File: src/rtl/bus_io_bridge_pkg.sv
`default_nettype none
// ============================================================================
//  Module      : bus_pkg
//  Description : Shared definitions for the memory-side bus bridge: CPU
//                command encodings, the I/O page number, I/O register
//                offsets, d_bus_1 status bit positions and small decode
//                helpers.
//  Revision    : 1.0 - initial release
// ============================================================================
package bus_pkg;

    // CPU command on c_bus. 2'b11 is reserved and treated as idle.
    typedef enum logic [1:0] {
        CMD_IDLE  = 2'b00,
        CMD_READ  = 2'b01,
        CMD_WRITE = 2'b10,
        CMD_RSVD  = 2'b11
    } cmd_e;

    // a_bus[15:8] value that selects the I/O register page.
    localparam logic [7:0] c_io_page = 8'hFF;

    // I/O register offsets within the page (a_bus[7:0], word aligned).
    localparam logic [7:0] c_off_out_data = 8'h00;
    localparam logic [7:0] c_off_out_stat = 8'h04;
    localparam logic [7:0] c_off_in_data  = 8'h08;
    localparam logic [7:0] c_off_in_stat  = 8'h0C;

    // Status bits carried on d_bus_1 above the 32-bit read data.
    localparam int c_d1_hold_bit = 32;
    localparam int c_d1_full_bit = 33;

    // True when the byte address falls in the I/O page.
    function automatic logic is_io_page(input logic [31:0] addr);
        return addr[15:8] == c_io_page;
    endfunction

    // Word-aligned register offset; the byte-lane bits are don't-care.
    function automatic logic [7:0] io_offset(input logic [31:0] addr);
        return {addr[7:2], 2'b00};
    endfunction

    // OUT_STAT layout: sticky overflow in the MSB, FIFO count in the LSBs.
    function automatic logic [31:0] out_stat_word(input logic ovf, input logic [3:0] cnt);
        return {ovf, 27'b0, cnt};
    endfunction

endpackage : bus_pkg
`default_nettype wire

File: src/rtl/bus_io_bridge_if.sv
`default_nettype none
// ============================================================================
//  Module      : bus_io_bridge_if
//  Description : Bundle of the CPU external bus plus the external input and
//                output streaming ports of the bus bridge.
//  Ports (signals):
//      a_bus     [31:0]  CPU byte address
//      d_bus_2   [31:0]  CPU write data
//      c_bus     [1:0]   CPU command (idle/read/write)
//      d_bus_1   [33:0]  read data + {out full, in hold valid}
//      in_data   [31:0]  external input word
//      in_valid          external input offered
//      in_ready          holding register empty
//      out_data  [31:0]  output FIFO head
//      out_valid         output FIFO non-empty
//      out_ready         external consumer accepts the head
//  Modports: master (CPU / environment side), slave (bridge side)
//  Revision    : 1.0 - initial release
// ============================================================================
interface bus_io_bridge_if;

    logic [31:0] a_bus;
    logic [31:0] d_bus_2;
    logic [1:0]  c_bus;
    logic [33:0] d_bus_1;
    logic [31:0] in_data;
    logic        in_valid;
    logic        in_ready;
    logic [31:0] out_data;
    logic        out_valid;
    logic        out_ready;

    modport master (
        output a_bus,
        output d_bus_2,
        output c_bus,
        output in_data,
        output in_valid,
        output out_ready,
        input  d_bus_1,
        input  in_ready,
        input  out_data,
        input  out_valid
    );

    modport slave (
        input  a_bus,
        input  d_bus_2,
        input  c_bus,
        input  in_data,
        input  in_valid,
        input  out_ready,
        output d_bus_1,
        output in_ready,
        output out_data,
        output out_valid
    );

endinterface : bus_io_bridge_if
`default_nettype wire

File: src/rtl/bus_io_bridge_out_fifo.sv
`default_nettype none
// ============================================================================
//  Module      : io_out_fifo
//  Description : Output-port FIFO of the bus bridge. A push is taken when
//                there is room, or when the FIFO is full but the head is
//                leaving in the same cycle. A pop request on an empty FIFO
//                is ignored. Storage is not reset; only pointers and count.
//  Ports:
//      clk, rst          clock, asynchronous active-high reset
//      i_push            push request
//      i_push_data       word to push
//      i_pop             pop request (consumer ready)
//      o_count           number of stored words, 0..DEPTH
//      o_full, o_empty   occupancy flags
//      o_head            oldest word (undefined while empty)
//  Revision    : 1.0 - initial release
// ============================================================================
module io_out_fifo #(
    parameter int DEPTH = 4,
    parameter int WIDTH = 32,
    parameter int CNT_W = $clog2(DEPTH + 1)
) (
    input  logic             clk,
    input  logic             rst,
    input  logic             i_push,
    input  logic [WIDTH-1:0] i_push_data,
    input  logic             i_pop,
    output logic [CNT_W-1:0] o_count,
    output logic             o_full,
    output logic             o_empty,
    output logic [WIDTH-1:0] o_head
);

    localparam int c_ptr_w = $clog2(DEPTH);

    logic [WIDTH-1:0]   r_mem [DEPTH];
    logic [c_ptr_w-1:0] r_wr_ptr;
    logic [c_ptr_w-1:0] r_rd_ptr;
    logic [CNT_W-1:0]   r_count;

    logic w_full;
    logic w_empty;
    logic w_pop;
    logic w_push;

    assign w_full  = (r_count == CNT_W'(DEPTH));
    assign w_empty = (r_count == '0);

    // Pop only when something is there; a full FIFO that pops frees the
    // slot the simultaneous push needs, so count holds at DEPTH.
    assign w_pop  = i_pop & ~w_empty;
    assign w_push = i_push & (~w_full | w_pop);

    always_ff @(posedge clk or posedge rst) begin
        if (rst) begin
            r_wr_ptr <= '0;
            r_rd_ptr <= '0;
            r_count  <= '0;
        end else begin
            if (w_push) begin
                r_wr_ptr <= r_wr_ptr + c_ptr_w'(1);
            end
            if (w_pop) begin
                r_rd_ptr <= r_rd_ptr + c_ptr_w'(1);
            end
            r_count <= r_count + CNT_W'(w_push) - CNT_W'(w_pop);
        end
    end

    // Data storage carries no reset; stale words are hidden by the count.
    always_ff @(posedge clk) begin
        if (w_push) begin
            r_mem[r_wr_ptr] <= i_push_data;
        end
    end

    assign o_count = r_count;
    assign o_full  = w_full;
    assign o_empty = w_empty;
    assign o_head  = r_mem[r_rd_ptr];

endmodule : io_out_fifo
`default_nettype wire

File: src/rtl/bus_io_bridge.sv
`default_nettype none
// ============================================================================
//  Module      : bus_io_bridge
//  Description : Memory-side bridge on the single-cycle CPU's external bus.
//                Decodes a_bus into a data RAM or an I/O page holding an
//                output FIFO (valid/ready drain) and a single-entry input
//                holding register (valid/ready fill). Reads are
//                combinational so a load completes in the CPU's cycle;
//                writes and read side effects (input pop) commit at the edge.
//  Ports:
//      clk           system clock shared with the CPU
//      rst           asynchronous active-high reset
//      bus (slave)   a_bus/d_bus_2/c_bus in, d_bus_1 out,
//                    in_data/in_valid in, in_ready out,
//                    out_data/out_valid out, out_ready in
//  Parameters:
//      OUT_DEPTH     output FIFO depth (power of two, >= 2)
//      RAM_WORDS     data RAM words, indexed by a_bus[7:2]
//  Revision    : 1.0 - initial release
// ============================================================================
module bus_io_bridge
    import bus_pkg::*;
#(
    parameter int OUT_DEPTH = 4,
    parameter int RAM_WORDS = 64
) (
    input  logic           clk,
    input  logic           rst,
    bus_io_bridge_if.slave bus
);

    localparam int c_ram_aw = $clog2(RAM_WORDS);
    localparam int c_cnt_w  = $clog2(OUT_DEPTH + 1);

    // ------------------------------------------------------------------
    // Decode
    // ------------------------------------------------------------------
    logic                w_rd;
    logic                w_wr;
    logic                w_io;
    logic [7:0]          w_off;
    logic [c_ram_aw-1:0] w_ram_idx;

    assign w_rd      = (bus.c_bus == CMD_READ);
    assign w_wr      = (bus.c_bus == CMD_WRITE);
    assign w_io      = is_io_page(bus.a_bus);
    assign w_off     = io_offset(bus.a_bus);
    assign w_ram_idx = bus.a_bus[2 +: c_ram_aw];

    logic w_ram_wr;
    logic w_push;
    logic w_stat_wr;
    logic w_in_pop;

    assign w_ram_wr  = w_wr & ~w_io;
    assign w_push    = w_wr & w_io & (w_off == c_off_out_data);
    assign w_stat_wr = w_wr & w_io & (w_off == c_off_out_stat);

    // Reading IN_DATA consumes the held word; an empty read has no effect.
    logic r_hold_valid;
    assign w_in_pop = w_rd & w_io & (w_off == c_off_in_data) & r_hold_valid;

    // Upper address half and byte-lane bits do not take part in decode.
    logic w_unused;
    assign w_unused = ^{bus.a_bus[31:16], bus.a_bus[1:0]};

    // ------------------------------------------------------------------
    // Data RAM (contents survive reset)
    // ------------------------------------------------------------------
    logic [31:0] r_ram [RAM_WORDS];

    always_ff @(posedge clk) begin
        if (w_ram_wr) begin
            r_ram[w_ram_idx] <= bus.d_bus_2;
        end
    end

    // ------------------------------------------------------------------
    // Output FIFO
    // ------------------------------------------------------------------
    logic [c_cnt_w-1:0] w_count;
    logic               w_full;
    logic               w_empty;
    logic [31:0]        w_head;

    io_out_fifo #(
        .DEPTH (OUT_DEPTH),
        .WIDTH (32),
        .CNT_W (c_cnt_w)
    ) u_out_fifo (
        .clk         (clk),
        .rst         (rst),
        .i_push      (w_push),
        .i_push_data (bus.d_bus_2),
        .i_pop       (bus.out_ready),
        .o_count     (w_count),
        .o_full      (w_full),
        .o_empty     (w_empty),
        .o_head      (w_head)
    );

    // A push against a full FIFO is lost unless the head drains the same
    // cycle; the FIFO then still has room and takes it.
    logic w_reject;
    assign w_reject = w_push & w_full & ~bus.out_ready;

    logic r_overflow;

    always_ff @(posedge clk or posedge rst) begin
        if (rst) begin
            r_overflow <= 1'b0;
        end else if (w_reject) begin
            r_overflow <= 1'b1;
        end else if (w_stat_wr) begin
            r_overflow <= 1'b0;
        end
    end

    assign bus.out_valid = ~w_empty;
    assign bus.out_data  = w_head;

    // ------------------------------------------------------------------
    // Input holding register
    // ------------------------------------------------------------------
    logic [31:0] r_hold_data;
    logic        w_in_load;

    // Load and pop are exclusive: loading needs the register empty and
    // popping needs it full.
    assign w_in_load = bus.in_valid & ~r_hold_valid;

    always_ff @(posedge clk or posedge rst) begin
        if (rst) begin
            r_hold_valid <= 1'b0;
            r_hold_data  <= 32'h0;
        end else if (w_in_pop) begin
            r_hold_valid <= 1'b0;
        end else if (w_in_load) begin
            r_hold_valid <= 1'b1;
            r_hold_data  <= bus.in_data;
        end
    end

    assign bus.in_ready = ~r_hold_valid;

    // ------------------------------------------------------------------
    // Combinational read mux
    // ------------------------------------------------------------------
    logic [31:0] w_rdata;
    logic [3:0]  w_count4;

    assign w_count4 = 4'(w_count);

    always_comb begin
        w_rdata = 32'h0;
        if (w_rd) begin
            if (w_io) begin
                case (w_off)
                    c_off_out_stat: w_rdata = out_stat_word(r_overflow, w_count4);
                    c_off_in_data:  w_rdata = r_hold_valid ? r_hold_data : 32'h0;
                    c_off_in_stat:  w_rdata = {31'b0, r_hold_valid};
                    default:        w_rdata = 32'h0;
                endcase
            end else begin
                w_rdata = r_ram[w_ram_idx];
            end
        end
    end

    always_comb begin
        bus.d_bus_1                = {2'b00, w_rdata};
        bus.d_bus_1[c_d1_hold_bit] = r_hold_valid;
        bus.d_bus_1[c_d1_full_bit] = w_full;
    end

endmodule : bus_io_bridge
`default_nettype wire

File: src/flat_wrapper.sv
// flat-port wrapper written by rule: the top's interface ports become plain ports
module bus_io_bridge_flat import bus_pkg::*;
#(
    parameter int OUT_DEPTH = 4,
    parameter int RAM_WORDS = 64
)
  (clk, rst, bus_a_bus, bus_d_bus_2, bus_c_bus, bus_in_data, bus_in_valid, bus_out_ready, bus_d_bus_1, bus_in_ready, bus_out_data, bus_out_valid);
  bus_io_bridge_if bus_i ();
  input  logic clk;
  input  logic rst;
  input wire logic [$bits(bus_i.a_bus)-1:0] bus_a_bus;
  input wire logic [$bits(bus_i.d_bus_2)-1:0] bus_d_bus_2;
  input wire logic [$bits(bus_i.c_bus)-1:0] bus_c_bus;
  input wire logic [$bits(bus_i.in_data)-1:0] bus_in_data;
  input wire logic [$bits(bus_i.in_valid)-1:0] bus_in_valid;
  input wire logic [$bits(bus_i.out_ready)-1:0] bus_out_ready;
  output wire logic [$bits(bus_i.d_bus_1)-1:0] bus_d_bus_1;
  output wire logic [$bits(bus_i.in_ready)-1:0] bus_in_ready;
  output wire logic [$bits(bus_i.out_data)-1:0] bus_out_data;
  output wire logic [$bits(bus_i.out_valid)-1:0] bus_out_valid;
  assign bus_i.a_bus = bus_a_bus;
  assign bus_i.d_bus_2 = bus_d_bus_2;
  assign bus_i.c_bus = bus_c_bus;
  assign bus_i.in_data = bus_in_data;
  assign bus_i.in_valid = bus_in_valid;
  assign bus_i.out_ready = bus_out_ready;
  assign bus_d_bus_1 = bus_i.d_bus_1;
  assign bus_in_ready = bus_i.in_ready;
  assign bus_out_data = bus_i.out_data;
  assign bus_out_valid = bus_i.out_valid;
  bus_io_bridge #(.OUT_DEPTH(OUT_DEPTH), .RAM_WORDS(RAM_WORDS)) u_core (.clk(clk), .rst(rst), .bus(bus_i));
endmodule
File: config.mk
export PLATFORM = asap7
export DESIGN_NAME = bus_io_bridge_flat
export DESIGN_NICKNAME = d
export VERILOG_FILES = /design/src/rtl/bus_io_bridge_pkg.sv /design/src/rtl/bus_io_bridge_if.sv /design/src/rtl/bus_io_bridge_out_fifo.sv /design/src/rtl/bus_io_bridge.sv /design/src/flat_wrapper.sv
export SDC_FILE = /design/constraint.sdc
export NUM_CORES = 2
export LEC_CHECK = 0
export ABC_CLOCK_PERIOD_IN_PS = 1070
export BUFFER_PORTS_ARGS = -buffer_cell BUFx4_ASAP7_75t_R
export CAP_MARGIN = 25
export CORE_MARGIN = 1
export CORE_UTILIZATION = 60
export CORNER = BC
export DETAILED_ROUTE_END_ITERATION = 10
export GPL_TIMING_DRIVEN = 0
export PLACE_DENSITY = 0.79
export SYNTH_ARGS = -nofsm -noshare
export SYNTH_HDL_FRONTEND = slang
export SYNTH_SLANG_ARGS = --single-unit
File: constraint.sdc
# times in ps, capacitances in fF
create_clock -name clk -period 1070 [get_ports clk]
set_input_delay 267.5 -clock clk [delete_from_list [all_inputs] [get_ports clk]]
set_output_delay 267.5 -clock clk [all_outputs]
set_load 1 [all_outputs]
**Word-level counts from Yosys, hierarchy flattened**

Memories as Yosys holds them, arrays and structs flattened.
Cells that the tools add are included.

- Memories kept: 2
- Logic and storage cells: 55
- Memory bits (read-only): 0
- Output and inout port bits: 68
- Memory bits (writable): 2,176
- Latch bits: 0
- Register bits: 41
- Input bits: 102

Memory list:

| name | depth | bits a word | read ports | clocked after Yosys merged registers in | wr ports | line | RTL |
|---|---|---|---|---|---|---|---|
| u_core.r_ram | 64 | 32 | 1 | 0 | 1 | bus_io_bridge.sv:70 | `logic [31:0] r_ram [RAM_WORDS];` |
| u_core.u_out_fifo.r_mem | 4 | 32 | 1 | 0 | 1 | bus_io_bridge_out_fifo.sv:36 | `logic [WIDTH-1:0] r_mem [DEPTH];` |

- Multiply operators: 0
- Reduce and logical (&&, ||, !) cells: 5
- Mux-type cells: 12
- Shift-type cells: 0
- $add $sub $neg: 4
- Equality and inequality tests: 7
- Div/mod/pow operators: 0
- $lt $le $gt $ge: 0
- Bitwise operators: 19

Operators by type and width:

| kind | count |
|---|---|
| 32-bit 2-to-1 mux | 3 |
| 32-bit case mux with 3 select lines | 1 |
| 1-bit bitwise AND | 12 |
| 6-bit by 2-bit == test with 1-bit output, second input constant | 2 |
| 8-bit == test, second input constant | 1 |
| 8-bit zero test | 1 |
| 1-bit 2-to-1 mux | 8 |
| 6-bit by 1-bit == test with 1-bit output, second input constant | 1 |
| 1-bit inverter | 6 |
| 2-bit by 1-bit adder with 2-bit output, second input constant | 2 |
| 2-bit nonzero test | 2 |
| 3-bit by 1-bit adder with 3-bit output | 1 |
| 3-bit == test, second input constant | 1 |
| 3-bit zero test | 1 |
| 3-bit by 1-bit subtractor with 3-bit output | 1 |
| 2-bit by 1-bit == test with 1-bit output, second input constant | 1 |
| 2-bit == test, second input constant | 1 |
| 2-bit AND reduction | 1 |
| 1-bit OR | 1 |

**Logic depth before layout (Yosys ltp)**

- Word-level depth: 7
- Depth in mapped cells: 11
- Depth with buffers taken out: 9

**Cells and area by module**

Synthesis repeated with hierarchy kept, for this count alone.

- Cell total of the unflattened synthesis: 11,616
- Area total of the unflattened synthesis: 1,462.768 um^2

By module, submodules not included:

| module | sequential area each (um^2) | cells each | area an instance (um^2) | instances |
|---|---|---|---|---|
| bus_io_bridge | 610.086 | 10,934 | 1,372.299 | 1 |
| io_out_fifo | 39.978 | 682 | 90.469 | 1 |

**Worst setup path before layout**

OpenSTA, ideal clock, no wires.

- Kind: in2out
- Start: input port bus_a_bus[4]
- End: output port bus_d_bus_1[30]
- Arrival: 457.2 ps
- Required time: 802.5 ps
- Setup slack: 345.3 ps
- Cell stages on the path: 10
- Path buffers: 3
- Cells stage by stage: BUFx6f > OR3x1 > BUFx3 > BUFx3 > OA22x2 > OA211x2 > OA211x2 > OA22x2 > AND4x1 > OAI22x1

- Cells in the longest elaborated chain, start to end: 4
- Elaborated cells between the ends (all ways): 7
- Those cells by class: eq/ne (3); mux (3); memory (1)

Ends and longest elaborated chain:

| element | line | RTL |
|---|---|---|
| from (decl) | flat_wrapper.sv:11 | `input wire logic [$bits(bus_i.a_bus)-1:0] bus_a_bus;` |
| parallel branches: the longest is 2 deep, another holds memory read 64 x 32 bit | n/a |  |
| 32-bit 2-to-1 mux * | bus_io_bridge.sv:157 | `if (w_io) begin` |
| 32-bit 2-to-1 mux * | bus_io_bridge.sv:156 | `if (w_rd) begin` |
| to (decl) | flat_wrapper.sv:17 | `output wire logic [$bits(bus_i.d_bus_1)-1:0] bus_d_bus_1;` |

Mark *: on every way between the ends.

**Final worst setup path**

- Start: input port bus_a_bus[3]
- End: output port bus_d_bus_1[27]

Same word-level chain as after synthesis.

==> results.toml <==
[drt]
postRouteAntennaNets = 0
post_drt_wl_per_cell_um = 4.12
viasPerCell = 9.66
num_vias = 107000
routed_wl_mm = 45.7
firstDrtPassIters = 8
drc = 0
initialDrtViolationCount = 3082
wl_m4_mm = 9.02
drt-m2-wl_mm = 13.4
wl_m3_mm = 20.8

[clock_network]
cts.htree.levels = 3
cts_num_sinks = 2217
cts-root-buf = "BUFx16f"
cts_tree = "done"
cts_setup_buffers = 0
numCtsBuffers = 109
clock_latency_ps = 93
postCtsResizedCells = 0
cts_hold_buffers = 0
cts.path.max_buffers = 3
clkTransAtPathRegs_ps = 14

[worst_setup_path]
worstPathRequired_ps = 803
reg2reg_depth = 10
worstSetupEndpointType = "output pin"
critPathArrivalTime_ps = 629
slowest_stage = "BUFx2"
critPathLaunch = "bus_a_bus[3]"
rr_startpoint = "u_core.u_out_fifo.o_count[0]"
worstSetupStartpointType = "primary input"
cp_max_fo = 10
worstReg2RegEnd = "u_core.u_out_fifo.r_mem[0][19]"
cp.buffers_inverters = 5
crit_family = "buffers and inverters"
critPathKind = "in -> out"
slowest_delay_ps = 44
crit_path_cell_trace = "BUFx4, BUFx4f, NOR2x1, NAND2x1, BUFx2, BUFx2, OA22x2, AND3x1, OA22x2, AND4x1, OAI22x1, BUFx4"
rrSetupSlack_ps = 781

[logic_synthesis]
yosysTopAreaCellShare_pct = 45.2
synth.avg_cell_area_um2 = 0.137
yosys.area.top_type = "DFFHQNx1"
syn-cell-area_um2 = 1410
synth_seq_cells = 2217
ys_types = 41
synth_top_flop_cell = "DFFHQNx1"
yosysSeqAreaShare_pct = 46.3
synth.area.top_cells = "DFFHQNx1 (45%), AO21x1 (13%), NOR2x1 (13%)"
synth_cells = 10300
yosysWarnings = 1
async_flop_share_pct = 1.85

[die]
ios = 170
die_x_um = 50.4
rows = 178
die_y_um = 50.4
coreArea_um2 = 2320
start_util_pct = 60.5
die_area_um2 = 2540

[power]
ir_drop_mv = 3.72
pwr_density_cell_nw_per_um2 = 5710
internal-power_mw = 6.31
leakagePower_nw = 937
p_sw_share_pct = 26.1
comb_power_share_pct = 18.5
clock_power_share_pct = 33.6
seqPwrFrac_pct = 47.9
p_sw_mw = 2.24

[timing]
slew_headroom_pct = 62.5
tightest_slew_ps = 120
layout_setup_ws_ps = 173
setup_viol = 0
tns_ps = 0
hold_viol_final = 0
fmax_mhz = 1120
skew_ps = 10.4
period_share_pct = 83.8
slew_violations = 0
finalCriticalPeriod_ps = 897
rsz0062_at_grt = "no"

[grt]
grt.overflow.total = 0
grt_pass1_vias = 89900
grtUsageTotal_pct = 20.6
grt_pass1_wl_mm = 62.2
grt_max_degree = 30

[placement]
gp_congestion = 0.923
dp_slack_ps = 195
io_buffer_count = 116
hpwlAfterDp_mm = 34.3

[job]
cap_violations = 0

[finish]
drive_gt1_share_pct = 24.6
syn2layout_area_growth_pct = 6.57
fillers = 11400
fin_nets = 10700
diodes = 0

[outcome]
status = "finished clean"

[worst_hold_path]
holdPathStages = 1
min_path_type = "reg -> reg"
hp-start = "u_core.r_overflow"
worstHoldEndpoint = "u_core.r_overflow"
placed cells by master (no fill, tap or decap), types with 201 or more instances in the layout:
cell type / netlist / layout
DFFHQNx1: 2176 / 2176
AO21x1: 2155 / 2155
NOR2x1: 2054 / 2054
BUFx2: 932 / 946
OA22x2: 570 / 570
OR3x1: 455 / 455
NAND2x1: 282 / 282
OA211x2: 257 / 257
OAI22x1: 207 / 207
OA21x2: 201 / 201
metal layers:
metal | global-route usage [%] | part of all wire, %
M7 | 0.545 | 0.32
M6 | 0.00721 | 0.37
M5 | 5.93 | 4.8
M4 | 10.2 | 20
M3 | 40.0 | 45
M2 | 44.9 | 29
worst max-delay path by stage:
stage	end	slack, ps	cells after the start
final	bus_d_bus_1[27]	173	12
after global routing	bus_d_bus_1[18]	180	13
after CTS	bus_d_bus_1[17]	194	13
after detailed placement	bus_d_bus_1[16]	195	13
after global placement	bus_d_bus_1[15]	196	13
after floorplan	bus_d_bus_1[30]	345	10
power by group through the flow:
stage                     Sequential, mW  Clock, mW  Combinational [mW]
final                               4.10       2.87                1.58
after global routing                4.11       2.92                1.62
after CTS                           4.10       2.84                1.56
after detailed placement            4.20          0                1.55
after global placement              4.19          0                1.53
after floorplan                     4.16          0                1.26
metrics by stage:
stage,hold WS (ps),utilization (%),std cells,cell area [µm²],total power [mW]
floorplan,36.2,-,10300,1410,5.42
global placement,37.6,61.6,10900,1430,5.72
detailed placement,38.1,61.7,10900,1430,5.74
CTS,38.3,64.5,11100,1500,8.49
global route,39.2,64.5,11100,1500,8.65
finish,38.2,64.5,11100,1500,8.55
synth_stat cells, types with 3 or more instances:
library cell and number:
OR4x1 190, AND2x2 81, OAI22x1 207, OA22x2 570
BUFx2 932, AND5x1 35, BUFx6f 14, AND3x1 168
OA222x2 4, AO32x1 31, INVx1 92, OA21x2 201
NAND2x1 282, AND4x1 33, NOR2x1 2054, AOI22x1 27
DFFHQNx1 2176, AO21x1 2155, DFFASRHQNx1 41, XNOR2x2 5
AO221x1 3, OR2x2 46, OA33x2 3, OR3x1 455
OA211x2 257, BUFx4f 6, OAI21x1 37, BUFx3 169
cell type report:
class	count	area (µm²)	area share (%)
well taps	446	13.0	0.868
tie cells	41	1.79	0.120
inverters	93	4.08	0.273
flip-flops and latches	2217	650	43.4
clock inverters	45	6.42	0.428
repair buffers	118	12.4	0.826
multi-input cells	6858	666	44.4
plain buffers	1121	85.5	5.71
clock buffers	162	58.8	3.93
kinds of logic (layout without fill, tap and decap cells):
group           Yosys count  in the layout  share of synthesized area (%)
compound gates         3503           3503                           26.1
xor+xnor                  6              6                         0.0685
fa+ha+maj                 1              1                         0.0145
buf+inv                1214           1539                           6.37
flops                  2217           2217                           46.3
other cells               1             41                        0.00311
simple gates           3348           3348                           21.2
worst register-to-register path, delay by kind of cell, from the launching register on:
family	cells	stage delay, ps
DFF	1	66
AOI/OAI and AO/OA	1	17
and+or+nand+nor	6	124
buffers and inverters	3	68
state kept, by name, summed over array words and instances (netlist names):
signal / count
u_core.r_ram: 2048
u_core.r_hold_valid: 1
u_core.r_overflow: 1
u_core.u_out_fifo.r_wr_ptr: 2
u_core.r_hold_data: 32
u_core.u_out_fifo.r_rd_ptr: 2
u_core.u_out_fifo.r_mem: 128
u_core.u_out_fifo.o_count: 3
(Power assumes the default switching activity.)
